### config.mk
export PLATFORM = ihp-sg13g2
export DESIGN_NAME = clb_bist
export DESIGN_NICKNAME = d
export VERILOG_FILES = /design/src/rtl/clb_bist.sv
export SDC_FILE = /design/constraint.sdc
export NUM_CORES = 1
export LEC_CHECK = 0
export ABC_AREA = 1
export BUFFER_PORTS_ARGS = -buffer_cell sg13g2_buf_4
export CAP_MARGIN = 15
export CORE_ASPECT_RATIO = 1.75
export CORE_MARGIN = 20
export CORE_UTILIZATION = 30
export CTS_BUF_LIST = sg13g2_buf_16
export DETAILED_ROUTE_END_ITERATION = 8
export GPL_TIMING_DRIVEN = 0
export PLACE_DENSITY = 0.46
export SYNTH_ARGS = -nofsm -noshare
export SYNTH_HDL_FRONTEND = slang
export SYNTH_SLANG_ARGS = --single-unit
### constraint.sdc
create_clock -name clk_i -period 4.23 [get_ports clk_i]
set_clock_uncertainty 0.05 [all_clocks]
set_input_delay 1.269 -clock clk_i [delete_from_list [all_inputs] [get_ports clk_i]]
set_output_delay 1.269 -clock clk_i [all_outputs]
set_load 0.02 [all_outputs]
### src/rtl/clb_bist.sv
// Self-test initiator for the CLB: walks all 16 {mode,A,B} vectors over the pads,
// samples the fed-back Y after SETTLE_CYCLES extra cycles per vector, and reports pass/fail, error count and first failure.
module clb_bist #(
    parameter int SETTLE_CYCLES = 2
) (
    input  logic        clk_i,
    input  logic        rst_i,
    input  logic [16:0] ui_PAD2CORE,
    output logic [16:0] uo_CORE2PAD
);

    typedef enum logic [1:0] {
        IDLE = 2'd0,
        RUN  = 2'd1,
        DONE = 2'd2
    } state_t;

    localparam logic [3:0] SETTLE_LD = 4'(SETTLE_CYCLES);

    state_t     state_q, state_d;
    logic [3:0] idx_q, idx_d;
    logic [3:0] cnt_q, cnt_d;
    logic [4:0] err_cnt_q, err_cnt_d;
    logic [3:0] first_fail_q, first_fail_d;
    logic       fail_seen_q, fail_seen_d;
    logic       pass_q, pass_d;
    logic       done_q, done_d;
    logic       busy_q, busy_d;
    logic [3:0] stim_q, stim_d;

    logic start, y_in, abort;
    logic exp_y;
    logic unused_pad;

    assign start      = ui_PAD2CORE[0];
    assign y_in       = ui_PAD2CORE[1];
    assign abort      = ui_PAD2CORE[2];
    assign unused_pad = ^ui_PAD2CORE[16:3];

    // Golden truth table for the vector currently on the pads.
    always_comb begin
        exp_y = 1'b0;
        case (idx_q[3:2])
            2'b00:   exp_y = idx_q[1] & idx_q[0];
            2'b01:   exp_y = idx_q[1] | idx_q[0];
            2'b10:   exp_y = idx_q[1] ^ idx_q[0];
            default: exp_y = 1'b0;
        endcase
    end

    always_comb begin
        state_d      = state_q;
        idx_d        = idx_q;
        cnt_d        = cnt_q;
        err_cnt_d    = err_cnt_q;
        first_fail_d = first_fail_q;
        fail_seen_d  = fail_seen_q;
        pass_d       = pass_q;
        done_d       = done_q;

        case (state_q)
            IDLE: begin
                if (start && !abort) begin
                    state_d      = RUN;
                    idx_d        = 4'd0;
                    cnt_d        = SETTLE_LD;
                    err_cnt_d    = 5'd0;
                    first_fail_d = 4'd0;
                    fail_seen_d  = 1'b0;
                    pass_d       = 1'b0;
                    done_d       = 1'b0;
                end
            end
            RUN: begin
                if (abort) begin
                    state_d = IDLE;
                    pass_d  = 1'b0;
                    done_d  = 1'b0;
                end else if (cnt_q != 4'd0) begin
                    cnt_d = cnt_q - 4'd1;
                end else begin
                    if (y_in != exp_y) begin
                        err_cnt_d = err_cnt_q + 5'd1;
                        if (!fail_seen_q) begin
                            first_fail_d = idx_q;
                            fail_seen_d  = 1'b1;
                        end
                    end
                    if (idx_q == 4'd15) begin
                        state_d = DONE;
                        done_d  = 1'b1;
                        pass_d  = (err_cnt_d == 5'd0);
                    end else begin
                        idx_d = idx_q + 4'd1;
                        cnt_d = SETTLE_LD;
                    end
                end
            end
            DONE: begin
                // Require start to drop first so a held start cannot retrigger.
                if (!start) begin
                    state_d = IDLE;
                end
            end
            default: state_d = IDLE;
        endcase

        // Pad stimulus is registered from the next-state index: {mode, B, A}.
        busy_d = (state_d == RUN);
        stim_d = busy_d ? {idx_d[3:2], idx_d[0], idx_d[1]} : 4'd0;
    end

    always_ff @(posedge clk_i or posedge rst_i) begin
        if (rst_i) begin
            state_q      <= IDLE;
            idx_q        <= 4'd0;
            cnt_q        <= 4'd0;
            err_cnt_q    <= 5'd0;
            first_fail_q <= 4'd0;
            fail_seen_q  <= 1'b0;
            pass_q       <= 1'b0;
            done_q       <= 1'b0;
            busy_q       <= 1'b0;
            stim_q       <= 4'd0;
        end else begin
            state_q      <= state_d;
            idx_q        <= idx_d;
            cnt_q        <= cnt_d;
            err_cnt_q    <= err_cnt_d;
            first_fail_q <= first_fail_d;
            fail_seen_q  <= fail_seen_d;
            pass_q       <= pass_d;
            done_q       <= done_d;
            busy_q       <= busy_d;
            stim_q       <= stim_d;
        end
    end

    assign uo_CORE2PAD = {fail_seen_q, first_fail_q, err_cnt_q, pass_q, done_q, busy_q, stim_q};

endmodule

Yosys cells after proc, flatten, opt, wreduce, memory -nomap -nowiden
Cells that the tools add are included.
W data, S select, Z words.
{"block": "classes", "add_sub_neg": 3, "n_eq_ne": 15, "muxes": 45, "n_bitwise": 3, "n_reduce_logical": 12}
{"operator": "$mux W4", "n": 14}
{"operator": "$mux W5", "n": 7}
{"operator": "$pmux W4 S2", "n": 3}
{"operator": "$reduce_and A4 Y1", "n": 3}
{"operator": "$mux W1", "n": 10}
{"operator": "$mux W2", "n": 5}
{"operator": "$ne A2 B2 Y1 const B", "n": 5}
{"operator": "$pmux W5 S2", "n": 1}
{"operator": "$ne A3 B3 Y1 const B", "n": 3}
{"operator": "$eq A2 B1 Y1 const B", "n": 3}
{"operator": "$pmux W1 S2", "n": 3}
{"operator": "$pmux W2 S3", "n": 1}
{"operator": "$reduce_and A6 Y1", "n": 1}
{"operator": "$add A5 B1 Y5 const B", "n": 1}
{"operator": "$logic_not A5 Y1", "n": 1}
{"operator": "$reduce_and A5 Y1", "n": 1}
{"operator": "$add A4 B1 Y4 const B", "n": 1}
{"operator": "$eq A2 B2 Y1 const B", "n": 2}
{"operator": "$eq A4 B4 Y1 const B", "n": 1}
{"operator": "$logic_not A2 Y1", "n": 2}
{"operator": "$reduce_bool A4 Y1", "n": 1}
{"operator": "$sub A4 B1 Y4 const B", "n": 1}
{"operator": "$pmux W1 S3", "n": 1}
{"operator": "$reduce_bool A2 Y1", "n": 1}
{"operator": "other kinds (6)", "n": 6}
{"block": "totals", "regBits": 27, "input_bits": 19, "word_cells": 88}

Depth between registers and ports, before layout
{"block": "depth", "word_depth": 12, "mapped_depth": 14, "depth_no_buf": 14}

Least setup slack after synthesis
OpenSTA, ideal clock, no wires.
{"block": "synth_path", "path_kind": "input to register", "startpoint": "input port ui_PAD2CORE[2]", "endpoint": "register first_fail_q[0]", "arrival_time_ps": 2043, "required_time_ps": 4051, "slack_ps": 2008, "stages": 8, "path_cell_list": "nand3b_1 -> nor2_1 -> o21ai_1 -> inv_2 -> o21ai_1 -> a21oi_2 -> nand3_1 -> o21ai_1"}
{"block": "synth_via", "elab_chain_len": 4, "elab_cells_between_ends": 5, "cone_classes": "eq/ne (2); reduce/logical (3)"}
{"item": "start, declared", "line_no": "8", "source": "input logic [16:0] ui_PAD2CORE,"}
{"item": "$logic_not A1 Y1", "line_no": "63", "source": "if (start && !abort) begin"}
{"item": "$logic_and A1 B1 Y1", "line_no": "63"}
{"item": "$ne A2 B2 Y1 (no line)"}
{"item": "$reduce_and A6 Y1 (no line) (*)"}
{"item": "end signal, assigned", "line_no": "130", "source": "first_fail_q <= first_fail_d;"}
{"item": "end, declared", "line_no": "24", "source": "logic [3:0] first_fail_q, first_fail_d;"}
Every way passes the cells marked *; elsewhere a longest branch is shown, timed or not.
A chain may end at the register's enable or synchronous reset.

Final worst setup path
{"block": "layout_path", "startpoint": "input port ui_PAD2CORE[2]", "endpoint": "register pass_q"}
{"block": "layout_via", "elab_chain_len": 4, "elab_cells_between_ends": 8, "cone_classes": "eq/ne (3); mux (2); reduce/logical (3)"}
{"item": "$logic_not A1 Y1", "line_no": "63"}
{"item": "$logic_and A1 B1 Y1", "line_no": "63"}
{"item": "$ne A2 B2 Y1 (no line)"}
{"item": "$reduce_and A4 Y1 (no line)"}
{"item": "end signal, assigned", "line_no": "132", "source": "pass_q <= pass_d;"}
{"item": "end, declared", "line_no": "26", "source": "logic pass_q, pass_d;"}
Several ways; a longest one is shown, not always the timed one.

==> metrics.cfg <==
[synth]
synth_comb_area_leader = simple AND/OR/NAND/NOR gates
ys.flop_type = dfrbpq_1
synth_seq_cells = 26
synthCells = 167
avgSynthCellArea_um2 = 14.8
ys_types = 24
synth.cell_area_um2 = 2470
synth_xor_area_share_pct = 2.35
syn-num-nets = 186
ys_warn_count = 1
synth-simple-area-share_pct = 26.4
synth_compound_area_share_pct = 11.5
synth-seq-area-share_pct = 51.5
synthMuxAreaShare_pct = 0

[route]
via_per_inst = 5.52
dr_total_vias = 1110
routed_wl_mm = 4.46
antenna_left = 0
routedWlPerCell_um = 22.2
drc = 0
first_pass_iters = 4
dr.first_iter.drc_count = 73

[clocking]
clockBufferDepth = 2
tritoncts = done
clk_latency_ns = 0.13
cts_sinks = 26
clk_pin_slew_ns = 0.02
root_buffer = buf_16
postCtsHoldBufs = 0
h-tree-depth = 2
cts_setup_buffers = 0
cts-resized-gates = 0
cts_made_buffers = 5

[floorplan]
die_w_um = 109
die_y_um = 160
die-area_um2 = 17400
io-pin-count = 36
rows = 31
start_util_pct = 30.9
fp.coreArea_um2 = 7990
taps = 0

[global_routing]
grt_pass1_wl_mm = 7.34
grt_max_degree = 9
antenna_found_initial = 0
grt-ovfl-total = 0
grtUsageTotal_pct = 3.87
first_global_vias = 1175

[sta]
drv_fanout = 0
period_share_pct = 56.0
relSlewSlack_pct = 87.7
finalMaxSlewViolations = 0
setup_viol = 0
fin_crit_ns = 2.37
worst_pin_slew_ns = 0.308
setup_tns_ns = 0
rsz0062_at_grt = no
hold_viol_final = 0
max_freq_mhz = 422

[power]
p_sw_share_pct = 20.4
p_leak_nw = 323
powerDensity_nw_per_um2 = 241
p_switching_mw = 0.150
comb_power_share_pct = 13.3
power.internal_mw = 0.588
p_clk_share_pct = 33.4
pwr-share-seq_pct = 53.3
ir_worst_vdd_v = 0.00126

[place]
portBuffers = 21
globalplace.congestion = 0.498
hpwl_mm = 3.64

[cells_and_area]
final_util_pct = 38.3
final_cell_mix = nand2_1, dfrbpq_1, inv_1
diodes = 0
drive_gt1_share_pct = 23.4
synthToLayoutAreaGrowth_pct = 23.7
layout_commonest_cell = nand2_1
final_nets = 220

[setup_path]
slowest_delay_ns = 0.19
worstSetupEndpointType = flop
crit_buf_inv = 1
path_delay_family = simple AND/OR/NAND/NOR gates
cp-start-kind = input pin
critPathSlowestCell = o21ai_1
path_max_fanout = 5
arrival_ns = 2.34
critPathKind = input pin to flop
crit_required_ns = 4.20
crit_chain = buf_4, nand3b_1, nor2_1, o21ai_1, nor3_2, nand3_1, nor2_1, nand2_1, nor2_1, nand2_1, nand2_1

[flow_run]
max_cap_viol_count = 0

[min_path]
hold_path.class = flop to flop

[status]
outcome = finished clean

==> Yosys cell counts, types with 4 or more instances <==
cell      instances  area (um^2)
nor2_1            9         65.3
nand3_1          12          109
a21oi_1           6         54.4
nand2_2           7         76.2
buf_1             4         29.0
inv_1            20          109
o21ai_1          17          154
a21o_1            4         50.8
inv_2             6         43.5
nor3_1            5         45.4
dfrbpq_1         26         1270
nand2_1          34          247
==> layer usage <==
metal / track usage, % / wire length (um) / up-vias
Metal1: - / - / 623
Metal2: 11.3 / 2890 / 477
Metal3: 5.02 / 1520 / 10
Metal4: 0 / 48 / 0
Metal5: 0 / 0 / -
==> per-stage QoR <==
stage               power [mW]  instances  cell area, um^2  hold WS [ns]  worst slack, ns
floorplan                0.457        167             2470         0.214             2.01
global placement         0.493        188             2780         0.227             1.72
detailed placement       0.497        194             2820         0.228             1.69
CTS                      0.746        201             3060         0.236             1.84
global route             0.766        201             3060         0.248             1.70
finish                   0.738        201             3060         0.236             1.86
==> cells by family after synthesis <==
logic type	count (synthesis)
flip-flops	26
buffers and inverters	32
AO/OA/AOI/OAI	29
AND/OR/NAND/NOR	76
XOR/XNOR	4
==> sequential cells by signal (all words and copies together) (netlist names) <==
signal / cells
cnt_q: 4
state_q: 2
pass_q: 1
err_cnt_q: 5
first_fail_q: 4
done_q: 1
idx_q: 4
fail_seen_q: 1
stim_q: 4
==> worst paths after layout <==
kind / start / end / slack, ns / cells past startpoint
worst max register to register: idx_q[3]$_DFF_PP0_ / err_cnt_q[4]$_DFFE_PP0P_ / 2.85 / 11
worst min-delay path: cnt_q[3]$_DFFE_PP0P_ / cnt_q[3]$_DFFE_PP0P_ / 0.24 / 1
min in group asynchronous: rst_i / pass_q$_DFFE_PP0P_ / 1.61 / 4
worst min register to register: cnt_q[3]$_DFFE_PP0P_ / cnt_q[3]$_DFFE_PP0P_ / 0.24 / 1
worst max-delay path: ui_PAD2CORE[2] / pass_q$_DFFE_PP0P_ / 1.86 / 11
max in group asynchronous: rst_i / err_cnt_q[0]$_DFFE_PP0P_ / 2.40 / 4
==> power by group through the flow <==
| stage | sequential [mW] | clock, mW | combinational [mW] |
|---|---|---|---|
| final | 0.393 | 0.246 | 0.0986 |
| after global routing | 0.396 | 0.260 | 0.110 |
| after CTS | 0.394 | 0.252 | 0.101 |
| after detailed placement | 0.396 | 0 | 0.100 |
| after global placement | 0.395 | 0 | 0.0978 |
| after floorplan | 0.397 | 0 | 0.0604 |
==> area by class of cell <==
| class | count | area [um^2] |
|---|---|---|
| timing repair buffer | 27 | 348 |
| clock buffer | 5 | 227 |
| inverter | 27 | 163 |
| clock inverter | 2 | 10.9 |
| fill | 533 | 4930 |
| multi-input combinational | 109 | 996 |
| sequential | 26 | 1270 |
| buffer | 5 | 38.1 |
Note: power is estimated with default switching activity, not from simulation.
